$ cat config.mk
export PLATFORM = asap7
export DESIGN_NAME = rf_cmd_master
export DESIGN_NICKNAME = d
export VERILOG_FILES = /design/src/rtl/rf_cmd_master.sv
export SDC_FILE = /design/constraint.sdc
export NUM_CORES = 1
export LEC_CHECK = 0
export BUFFER_PORTS_ARGS = -buffer_cell BUFx2_ASAP7_75t_R
export CORE_UTILIZATION = 50
export CORNER = TC
export DETAILED_ROUTE_END_ITERATION = 8
export GPL_ROUTABILITY_DRIVEN = 0
export GPL_TIMING_DRIVEN = 0
export PLACE_DENSITY = 0.83
export SYNTH_ARGS = -nofsm -noshare
export SYNTH_HDL_FRONTEND = slang
export SYNTH_SLANG_ARGS = --single-unit
$ cat constraint.sdc
# times in ps, capacitances in fF
create_clock -name clk -period 220 [get_ports clk]
set_input_delay 44 -clock clk [delete_from_list [all_inputs] [get_ports clk]]
set_output_delay 44 -clock clk [all_outputs]
set_load 5 [all_outputs]
$ cat src/rtl/rf_cmd_master.sv
// Requester-side controller for the 8-entry register-file slave: one slave access per command,
// registered response on a valid/ready channel. Define RF_VERIFY_EN to read back and verify every write.
module rf_cmd_master #(
  parameter int DATA_W = 8,
  parameter int ADDR_W = 3
) (
  input  logic              clk,
  input  logic              resetn,
  input  logic              cmd_valid,
  output logic              cmd_ready,
  input  logic              cmd_op,
  input  logic [ADDR_W-1:0] cmd_addr,
  input  logic [DATA_W-1:0] cmd_data,
  output logic              rsp_valid,
  input  logic              rsp_ready,
  output logic [DATA_W-1:0] rsp_data,
  output logic              rsp_err,
  output logic              rsp_unset,
  output logic              rf_wr,
  output logic              rf_rd,
  output logic [ADDR_W-1:0] rf_addr,
  output logic [DATA_W-1:0] rf_din,
  input  logic [DATA_W-1:0] rf_dout,
  input  logic              rf_error,
  output logic              busy
);

  localparam int DEPTH = 1 << ADDR_W;

`ifdef RF_VERIFY_EN
  typedef enum logic [2:0] {IDLE, ISSUE, CAPTURE, RESP, V_ISSUE, V_CAPTURE} state_t;
`else
  typedef enum logic [1:0] {IDLE, ISSUE, CAPTURE, RESP} state_t;
`endif

  state_t           state_q, state_d;
  logic             op_q;
  logic [DEPTH-1:0] written_q;

  // NOTE: next-state logic assigns every output a default first so no path can infer a latch.
  always_comb begin
    state_d   = state_q;
    cmd_ready = 1'b0;
    rsp_valid = 1'b0;
    rf_wr     = 1'b0;
    rf_rd     = 1'b0;
    unique case (state_q)
      IDLE: begin
        cmd_ready = resetn;
        if (cmd_valid) state_d = ISSUE;
      end
      ISSUE: begin
        rf_wr   = op_q;
        rf_rd   = ~op_q;
        state_d = CAPTURE;
      end
      CAPTURE: begin
`ifdef RF_VERIFY_EN
        state_d = op_q ? V_ISSUE : RESP;
`else
        state_d = RESP;
`endif
      end
`ifdef RF_VERIFY_EN
      V_ISSUE: begin
        rf_rd   = 1'b1;
        state_d = V_CAPTURE;
      end
      V_CAPTURE: state_d = RESP;
`endif
      RESP: begin
        rsp_valid = 1'b1;
        if (rsp_ready) state_d = IDLE;
      end
      default: state_d = IDLE;
    endcase
  end

  assign busy = (state_q != IDLE);

  // rf_addr/rf_din double as the command latch: they change only on acceptance,
  // so they hold their last driven values between accesses.
  // NOTE: sequential state uses non-blocking assignments so every flop samples pre-edge values.
  // NOTE: the written bitmap is reset with the rest of the state; it must read as all-clear after reset.
  always_ff @(posedge clk or negedge resetn) begin
    if (!resetn) begin
      state_q   <= IDLE;
      op_q      <= 1'b0;
      rf_addr   <= '0;
      rf_din    <= '0;
      written_q <= '0;
      rsp_data  <= '0;
      rsp_err   <= 1'b0;
      rsp_unset <= 1'b0;
    end else begin
      state_q <= state_d;
      unique case (state_q)
        IDLE: begin
          if (cmd_valid) begin
            op_q    <= cmd_op;
            rf_addr <= cmd_addr;
            rf_din  <= cmd_data;
          end
        end
        ISSUE: begin
          if (op_q) written_q[rf_addr] <= 1'b1;
        end
        CAPTURE: begin
          rsp_err   <= rf_error;
          rsp_data  <= op_q ? rf_din : rf_dout;
          rsp_unset <= ~op_q & ~written_q[rf_addr];
        end
`ifdef RF_VERIFY_EN
        V_CAPTURE: begin
          rsp_err <= rsp_err | rf_error | (rf_dout != rf_din);
        end
`endif
        default: ;
      endcase
    end
  end

endmodule
Word-level counts from Yosys, hierarchy flattened
Index checks and enable logic that the tools add are counted.
{"block": "totals", "wordCells": 37, "ff_bits": 32, "output_inout_bits": 26, "inputBits": 25}
{"block": "op_classes", "eq_ne": 5, "reduce_logical": 6, "order_cmp": 2, "n_bitwise": 4, "muxes": 12}
{"op": "two-way mux 8 bit", "count": 1}
{"op": "OR 8 bit", "count": 1}
{"op": "case mux 2 bit (4 select lines)", "count": 1}
{"op": "two-way mux 1 bit", "count": 6}
{"op": "AND reduction 2 bit", "count": 3}
{"op": "equality test 2 bit, second input constant", "count": 2}
{"op": "less-than comparator 3 x 4 -> 1 bit, second input constant", "count": 1}
{"op": "two-way mux 2 bit", "count": 2}
{"op": "!= test 2 bit, second input constant", "count": 2}
{"op": "binary-select mux 1 bit (select 3 bit)", "count": 1}
{"op": "demux 1 bit (select 3 bit)", "count": 1}
{"op": "greater-or-equal comparator 3 x 1 -> 1 bit, second input constant", "count": 1}
{"op": "equality test 2 x 1 -> 1 bit, second input constant", "count": 1}
{"op": "zero test 2 bit", "count": 1}
{"op": "inverter 1 bit", "count": 2}
{"op": "nonzero test 2 bit", "count": 1}
{"op": "AND 1 bit", "count": 1}
{"op": "logical AND 1 bit", "count": 1}

Logic depth before layout (Yosys ltp)
Gate-level depths: netlist (run 1).
{"block": "logic_depth", "ltp_word": 5, "depth_mapped": 6, "ltp_nobuf": 4}

Worst setup path before layout (run 1)
No wires, ideal clock.
{"block": "synth_path", "kind": "register to output", "from": "register op_q", "to": "output rf_rd", "path_buffers": 2, "stages_incl_launch_ff": 4, "arrival_ps": 175.3, "slack_ps": 0.7, "t_required_ps": 176.0, "path_cell_list": "DFFASRHQNx1 BUFx2 BUFx2 AND3x1"}
{"block": "synth_between", "elab_chain_len": 2}
{"item": "from (decl)", "line_no": "37", "text": "logic op_q;"}
{"item": "from (signal assigned)", "line_no": "100", "text": "op_q <= cmd_op;"}
{"item": "inverter 1 bit", "line_no": "54", "text": "rf_rd = ~op_q;"}
{"item": "two-way mux 1 bit", "line_no": "47", "text": "unique case (state_q)"}
{"item": "to (decl)", "line_no": "20", "text": "output logic rf_rd,"}
No other way between the ends.

Final worst setup path (run 1)
{"block": "layout_path", "from": "register state_q[0]", "to": "output cmd_ready"}
{"block": "layout_between", "elab_chain_len": 2}
{"item": "from (decl)", "line_no": "36", "text": "state_t state_q, state_d;"}
{"item": "from (signal assigned)", "line_no": "96", "text": "state_q <= state_d;"}
{"item": "zero test 2 bit", "line_no": "47"}
{"item": "two-way mux 1 bit", "line_no": "47"}
{"item": "to (decl)", "line_no": "10", "text": "output logic cmd_ready,"}
No other way between the ends.

==> metrics, run 1 <==
post-route ant nets=0; setup ws final=-27.6 ps; Die W=between 8 and 9 microns; Reg2Reg Setup Slack=-12 ps; R2R Path Start=state_q[0]; Max Cap Viol=0; # setup viols final=19; Top Ports=just over 50; Crit Path Class=register to output pin; Tightest Hold Check Type=primary input to register; leakage=about 26 nW; crit end category=output pin; clock skew=roughly 4.2 ps; GRT Util Overall=under 10%; clk buf depth=2; hold path startpoint=cmd_data[0]; first-pass GRT wire length=741 microns; CORE AREA=roughly 44 sq um; sequential area share after synthesis=between 50% and 60%; H-tree depth=2; sequential cell fraction of total power=roughly 30%; most common cell after layout, fill and taps aside=BUFx2; Max VDD drop=approximately 6.4 mV; CP Data Arrival Time=204 ps; clock-pin slew on the worst setup and hold paths=about 32 ps; # DRC=0; CTS Root Cell=BUFx2; vias in the first global route=~1700; worst-margin pin slew=around 140 ps; # nets final=between 200 and 300; Yosys cell types=24; Synth Instances=approximately 160; status=finished, violations left; Initial Util=between 50% and 60%; CP Launch Type=register; Net Sw Power=around 0.52 mW; via-per-instance ratio=roughly 5.9; Antenna diodes=0; Crit path required time=around 180 ps; Power Total=around 1.3 mW; Post-Route Utilization=78.8%; power share of the clock group=10.7%; Overflow after GRT=0; Die ar.=slightly below 80 sq um; Int Power=~0.73 mW; clk sink count=32; mean post-synth cell area=0.149 sq um; final wirelength=approximately 530 microns; largest net degree at the start of global routing=34; Clock Latency Late Sink=approximately 51 ps; hold worst-path end=rf_din[0]; CTS Hold Bufs=0; Final HPWL DP=340 microns; layout cell share with drive strength beyond 1=~45%; 1st-iter DRT viols=18; most frequent cells in the layout=BUFx2 (39), DFFASRHQNx1 (32), TIEHIx1 (32); flip-flop and latch count after synthesis=32; Switching Share=between 40% and 50%; min cycle time layout=approximately 250 ps; dpl cells=284; power density over the cells=between 30000 and 40000 mW/mm^2; Num CTS Buffers=5; Port Buf Inserts=50; total number of yosys warnings=1; routed via count=1847; non-filler cells, final=about 310; unrepaired setup endpoints after global routing=yes; hold path depth=2; Hold Fails Final Rpt=0; Max Transition Viols Final=0; ys async rst share=100%; Comb pwr share=approximately 59%; Post-Syn Area=approximately 23 sq um; Fmax=roughly 4000 MHz; FP Rows=24; CTS tree=done; Tcrit/Tclk final=113%; Rel. slew slack=a little under three fifths; P&R area growth vs syn=49.4%; worst hold slack=~7.5 ps; worst reg2reg endpoint=rf_din[6]; Worst Reg-to-Reg Cells=8; maximum fanout along the worst path=6; TritonRoute pass-1 iters=3; drt wl/cell=1.69 microns; Die Span Y=about 9 microns; fill count=201; failing checks=setup timing; Primary FF master, synth=DFFASRHQNx1
-- stage by stage --
stage | setup slack, ps | area (sq um) | setup TNS (ps)
after floorplan | 0.670 | 24.4 | 0
after global placement | -20.4 | 29.5 | -27.8
after detailed placement | -21.4 | 29.5 | -34.5
after CTS | -28.9 | 32.5 | -233
after global routing | -34.9 | 34.5 | -383
final | -27.6 | 34.5 | -239
-- repair_timing --
item,in CTS,in global routing
endpoints found under the hold margin,0,0
cloned,0,2
pin swaps,2,0
setup endpoints to repair,9,21
gates resized for setup,38,29
setup buffers,9,10
-- cells by family after synthesis --
family | count (synthesis) | synth area share [%]
and+or+nand+nor | 45 | 17.6
AOI/OAI and AO/OA | 43 | 20.2
buffers and inverters | 34 | 9.36
DFF | 32 | 52.6
other | 1 | 0.190
-- state kept, by name, summed over array words and instances, names as in the netlist --
name,count
op_q,1
rf_addr,3
rf_din,8
rsp_data,8
rsp_err,1
rsp_unset,1
state_q,2
written_q,8
-- worst max-delay path: stages, from the launching register on --
cell and delay [ps]:
DFFASRHQNx1 63, BUFx6f 22, BUFx12f 17, AND3x1 25, BUFx3 25
-- synth_stat cells, types with 2 or more instances --
master       instances  area share (%)
NOR2x1              13             4.9
BUFx3                4             1.5
AOI21x1              8             4.0
DFFASRHQNx1         32              53
AO21x1              15             5.7
AND3x1               5             1.9
OA211x2              8             4.0
INVx1               20             3.8
OAI21x1              9             4.6
OR3x1                4             1.5
BUFx2                2            0.63
BUFx6f               3             1.9
AND2x2               3             1.1
NAND2x1             16             6.1
INVx2                4             1.0
-- power groups by stage --
| stage | Clock [mW] | Sequential, mW | Combinational, mW |
|---|---|---|---|
| 3_5_place_dp | 0 | 0.375 | 0.575 |
| 2_1_floorplan | 0 | 0.365 | 0.458 |
| 5_1_grt | 0.139 | 0.381 | 0.771 |
| 4_1_cts | 0.135 | 0.367 | 0.679 |
| 6_report | 0.135 | 0.375 | 0.746 |
| 3_3_place_gp | 0 | 0.373 | 0.570 |
-- cell type report --
class	count	area (sq um)	area share (%)
Sequential cell	32	12.1	35.2
Buffer	8	1.37	3.98
Timing Repair Buffer	70	6.33	18.4
Clock buffer	8	0.948	2.75
Tie cell	32	1.40	4.06
Multi-Input combinational cell	89	9.70	28.1
Inverter	24	1.20	3.47
Tap cell	48	1.40	4.06
-- worst max-delay path by stage --
stage,startpoint,endpoint,slack [ps],depth (start not counted)
after floorplan,op_q,rf_rd,0.7,3
after CTS,op_q,rf_rd,-29,4
after global placement,op_q,rf_rd,-20,4
after detailed placement,op_q,rf_rd,-21,4
final,state_q[0],cmd_ready,-28,4
after global routing,state_q[0],cmd_ready,-35,4
-- layer usage --
metal  part of all wire [%]  GRT usage [%]  wire, microns  up-vias
M1                        -              -              -      680
M2                       30           14.9            160      977
M3                       51           15.7            267      153
M4                       13           3.75             70       37
M5                      4.9           3.59             26        0
M6                        0              0              0        0
M7                        0              0              0        -
(Power assumes the default switching activity.)
==> inputs of run 2 (changes only) <==
Settings changed: CELL_PAD_IN_SITES_DETAIL_PLACEMENT set to 1, CELL_PAD_IN_SITES_GLOBAL_PLACEMENT set to 1, CORE_UTILIZATION 50 to 41, PLACE_DENSITY 0.83 to 0.85, SKIP_LAST_GASP set to 1.
==> run 2 against run 1 <==
  * The run still ends with setup timing unresolved
  * Cell area is 0.72% lower
  * Worst setup slack worse by 6.6 ps
  * Global-route usage is 0.23 points lower
  * Cell count is 4.5% higher
  * Clock-buffer cell count stayed put
  * Critical path depth stayed put
  * Critical path type unchanged
==> metrics, run 2 (synthesis gave the netlist of run 1 again) <==
clock-pin slew on the worst setup and hold paths=between 30 and 40 ps; TritonRoute pass-1 iters=2; Design Area, Final=roughly 34 sq um; R2R Path Start=state_q[0]; drt wl/cell=around 1.9 microns; maximum fanout along the worst path=7; worst hold slack=roughly 6.5 ps; Antenna diodes=0; clock skew=a little under 4 ps; # setup viols final=7; status=finished, violations left; Die ar.=90.3 sq um; layout cell share with drive strength beyond 1=a little over two fifths; Crit path required time=176 ps; Post-Route Utilization=roughly 63%; WL M4=about 56 microns; post-route ant nets=0; CTS Root Cell=BUFx2; Placed Area=about 30 sq um; failing checks=setup timing; routed via count=around 1900; Max Cap Viol=0; clk buf depth=2; wl on M2=between 200 and 250 microns; Fmax=about 3900 MHz; Die W=roughly 9.5 microns; CP Launch Type=register; P&R area growth vs syn=48.4%; via-per-instance ratio=~5.8; worst reg2reg endpoint=rsp_unset; Worst Reg-to-Reg Cells=4; Die Span Y=~9.5 microns; # DRC=0; hold path depth=2; clk sink count=32; Num CTS Buffers=5; Critical Path Slowest Stage Cell=DFFASRHQNx1; final wirelength=~600 microns; vias in the first global route=1763; power density over the cells=around 37000 mW/mm^2; Max VDD drop=around 6.6 mV; Reg2Reg Setup Slack=-11 ps; Tcrit/Tclk final=116%; fill count=416; setup ws final=-34.2 ps; first-pass GRT wire length=~830 microns; Top Registers=rf_din x8, rsp_data x8, written_q x8; Top Ports=just over 50; leakage=around 25 nW; Rel. slew slack=roughly 54%; CP Cell Sequence=BUFx6f -> BUFx12f -> NOR2x1 -> BUFx3; crit end category=output pin; min cycle time layout=254 ps; worst-margin pin slew=between 100 and 150 ps; Overflow after GRT=0; CP max stage delay=around 67 ps; Largest delay share family, worst path=buffers and inverters; largest net degree at the start of global routing=34; most common cell after layout, fill and taps aside=BUFx2; 1st-iter DRT viols=30; non-filler cells, final=about 330; unrepaired setup endpoints after global routing=yes; FP Rows=27; Tightest Hold Check Type=primary input to register; hold path startpoint=cmd_addr[1]; # nets final=roughly 300; Crit Path Class=register to output pin; M3 wire length=301 microns; Port Buf Inserts=50; CTS Hold Bufs=0; Hold Fails Final Rpt=0; Clock Latency Late Sink=approximately 52 ps; CORE AREA=~54 sq um; CTS tree=done; Max Transition Viols Final=0; Final HPWL DP=356 microns; DP Worst Slack=-22.0 ps; H-tree depth=2; hold worst-path end=rf_addr[1]; GRT Util Overall=approximately 7.5%; CP Data Arrival Time=roughly 210 ps; Initial Util=roughly 42%; most frequent cells in the layout=BUFx2 (47), DFFASRHQNx1 (32), TIEHIx1 (32); setup TNS=-168 ps; Power Total=about 1.3 mW; dpl cells=290; WP buf/inv=3
==> run 2: changes by cell type in the layout (fill, tap and decap cells not counted), sizes merged <==
cell / change
AND2: -1
BUF: +9
==> run 2: area by class of cell <==
class	instances	area, sq um	share of cell area, %
Timing Repair Buffer	78	6.69	19.6
Inverter	24	1.22	3.58
Buffer	9	1.40	4.09
Tap cell	54	1.57	4.60
Sequential cell	32	12.1	35.4
Multi-Input combinational cell	88	8.85	25.9
Clock buffer	8	0.948	2.77
Tie cell	32	1.40	4.09
==> run 2: routing by layer <==
| layer | GRT usage [%] | up-vias | part of all wire (%) |
|---|---|---|---|
| M7 | 0 | - | 0 |
| M1 | - | 695 | - |
| M4 | 2.66 | 41 | 9.2 |
| M6 | 0 | 0 | 0 |
| M5 | 4.37 | 0 | 6.8 |
| M3 | 14.2 | 140 | 50 |
| M2 | 15.8 | 1025 | 34 |
==> run 2: how the worst max path moves through the flow <==
stage	start	endpoint	depth (start not counted)	slack, ps
4_1_cts	op_q	rf_rd	4	-30
6_report	state_q[0]	rsp_valid	4	-34
3_5_place_dp	op_q	rf_rd	4	-22
5_1_grt	state_q[0]	rsp_valid	4	-42
3_3_place_gp	op_q	rf_rd	4	-21
2_1_floorplan	op_q	rf_rd	3	0.7
==> run 2: timing repair <==
action / 4_1_cts / 5_1_grt
gates cloned: 1 / 1
setup buffers: 10 / 16
pin swaps: 0 / 0
endpoints found under the setup margin: 9 / 36
resized for setup: 29 / 14
==> run 2: power by group <==
group          internal (mW)  switching, mW
Combinational          0.360          0.392
Clock                 0.0760         0.0616
Sequential             0.299         0.0657
==> inputs of run 3 (changes only) <==
Settings changed: SKIP_CTS_REPAIR_TIMING set to 1.
==> run 3 against run 2 <==
  * The flow still finishes with violations (setup timing)
  * Largest cell class unchanged
  * Critical path depth did not move
  * Clock power barely moved
  * Worst setup slack got worse by 0.55 ps
  * Worst hold slack barely moved
  * Non-clock buffer count rose by 4
  * Critical path type unchanged
  * Critical endpoint is now rf_rd
  * Highest routed layer unchanged
==> metrics, run 3 (synthesis gave the netlist of run 1 again) <==
fill count=423; vias in the first global route=between 1500 and 2000; Port Buf Inserts=50; Power Total=roughly 1.3 mW; CTS tree=done; # DRC=0; power density over the cells=~37000 mW/mm^2; Top Ports=between 50 and 60; CP Launch Type=register; post-route ant nets=0; failing checks=setup timing; # nets final=between 200 and 300; non-filler cells, final=~330; Overflow after GRT=0; clk buf depth=2; most common cell after layout, fill and taps aside=BUFx2; CP Cell Sequence=BUFx6f -> BUFx12f -> AND3x1 -> BUFx3; worst-margin pin slew=151 ps; Die ar.=approximately 90 sq um; final wirelength=roughly 590 microns; Crit Path Class=register to output pin; Comb pwr share=roughly three fifths; Hold Fails Final Rpt=0; power share of the clock group=about a tenth; layout cell share with drive strength beyond 1=between 40 and 50%; Int Power=~0.75 mW; CP max stage delay=just under 70 ps; CP Data Arrival Time=211 ps; setup ws final=-34.7 ps; sequential cell fraction of total power=about 29%; Die Span Y=between 9 and 10 microns; DP Worst Slack=-22.0 ps; CTS Root Cell=BUFx2; Tightest Hold Check Type=primary input to register; Final HPWL DP=356 microns; Max Transition Viols Final=0; clock skew=just over 4 ps; status=finished, violations left; routed via count=1865; crit end category=output pin; Die W=9.50 microns; Initial Util=roughly 42%; clock-pin slew on the worst setup and hold paths=~32 ps; drt wl/cell=around 1.8 microns; leakage=roughly 25 nW; Clock Latency Late Sink=a little over 50 ps; CORE AREA=around 54 sq um; H-tree depth=2; via-per-instance ratio=approximately 5.7; maximum fanout along the worst path=5; largest net degree at the start of global routing=34; Max Cap Viol=0; Top Registers=rf_din x8, rsp_data x8, written_q x8; # setup viols final=17; dpl cells=slightly below 300; 1st-iter DRT viols=21; P&R area growth vs syn=49.4%; Critical Path Slowest Stage Cell=DFFASRHQNx1; Switching Share=about 40%; most frequent cells in the layout=BUFx2 (46), BUFx3 (36), DFFASRHQNx1 (32), TIEHIx1 (32), INVx1 (19); min cycle time layout=roughly 250 ps; Tcrit/Tclk final=116%; Max VDD drop=5.94 mV; Crit path required time=~180 ps; TritonRoute pass-1 iters=3; FP Rows=27; Fmax=3930 MHz; GRT Util Overall=slightly below 7%; clk sink count=32; Rel. slew slack=a little over half; setup TNS=-230 ps; unrepaired setup endpoints after global routing=yes; Net Sw Power=0.524 mW; first-pass GRT wire length=just under 800 microns; Num CTS Buffers=5; Antenna diodes=0
[run 3: layer usage]
metal | part of all wire, % | wire length (microns) | global-route usage, %
M2 | 36 | 213 | 13.7
M3 | 51 | 299 | 13.8
M4 | 7.0 | 41 | 2.66
M5 | 5.9 | 35 | 4.13
M6 | 0 | 0 | 0
M7 | 0 | 0 | 0
[run 3: cell type report]
cell class                      instances  area, sq um  area share [%]
Tap cell                               54         1.57            4.57
Tie cell                               32         1.40            4.06
Buffer                                  9         1.31            3.81
Clock buffer                            8        0.948            2.75
Timing Repair Buffer                   82         6.94            20.1
Multi-Input combinational cell         88         8.97            26.0
Inverter                               24         1.20            3.47
Sequential cell                        32         12.1            35.2
[run 3: power by group through the flow]
stage	clock network (mW)	logic, mW	registers (mW)
after floorplan	0	0.458	0.365
after global placement	0	0.571	0.374
after detailed placement	0	0.577	0.375
after CTS	0.136	0.579	0.369
after global routing	0.143	0.804	0.371
final	0.137	0.776	0.366
[run 3: final timing paths]
kind                         startpoint            to  slack, ps  depth (start not counted)
setup reg to reg             state_q[0]     rf_din[0]         -9                          7
hold reg to reg            written_q[3]  written_q[3]         54                          1
setup / recovery                   op_q         rf_rd        -35                          4
min in group asynchronous        resetn     rf_din[6]          9                          1
max in group asynchronous        resetn    rf_addr[1]        175                          1
hold / removal              cmd_data[3]     rf_din[3]          6                          2
[run 3: per-stage QoR]
step | util (%) | area (sq um) | hold slack (ps)
detailed placement | 54.6 | 29.6 | 55.1
CTS | 56.3 | 30.6 | 6.37
floorplan | - | 24.4 | 22.8
global route | 63.4 | 34.5 | 2.27
global placement | 54.6 | 29.6 | 54.5
finish | 63.4 | 34.5 | 6.47
[run 3: worst max-delay path, delay by kind of cell, from the launching register on]
kind                   cells  cell delay [ps]
AND/OR/NAND/NOR            1               24
buffers and inverters      3               65
flip-flops                 1               67
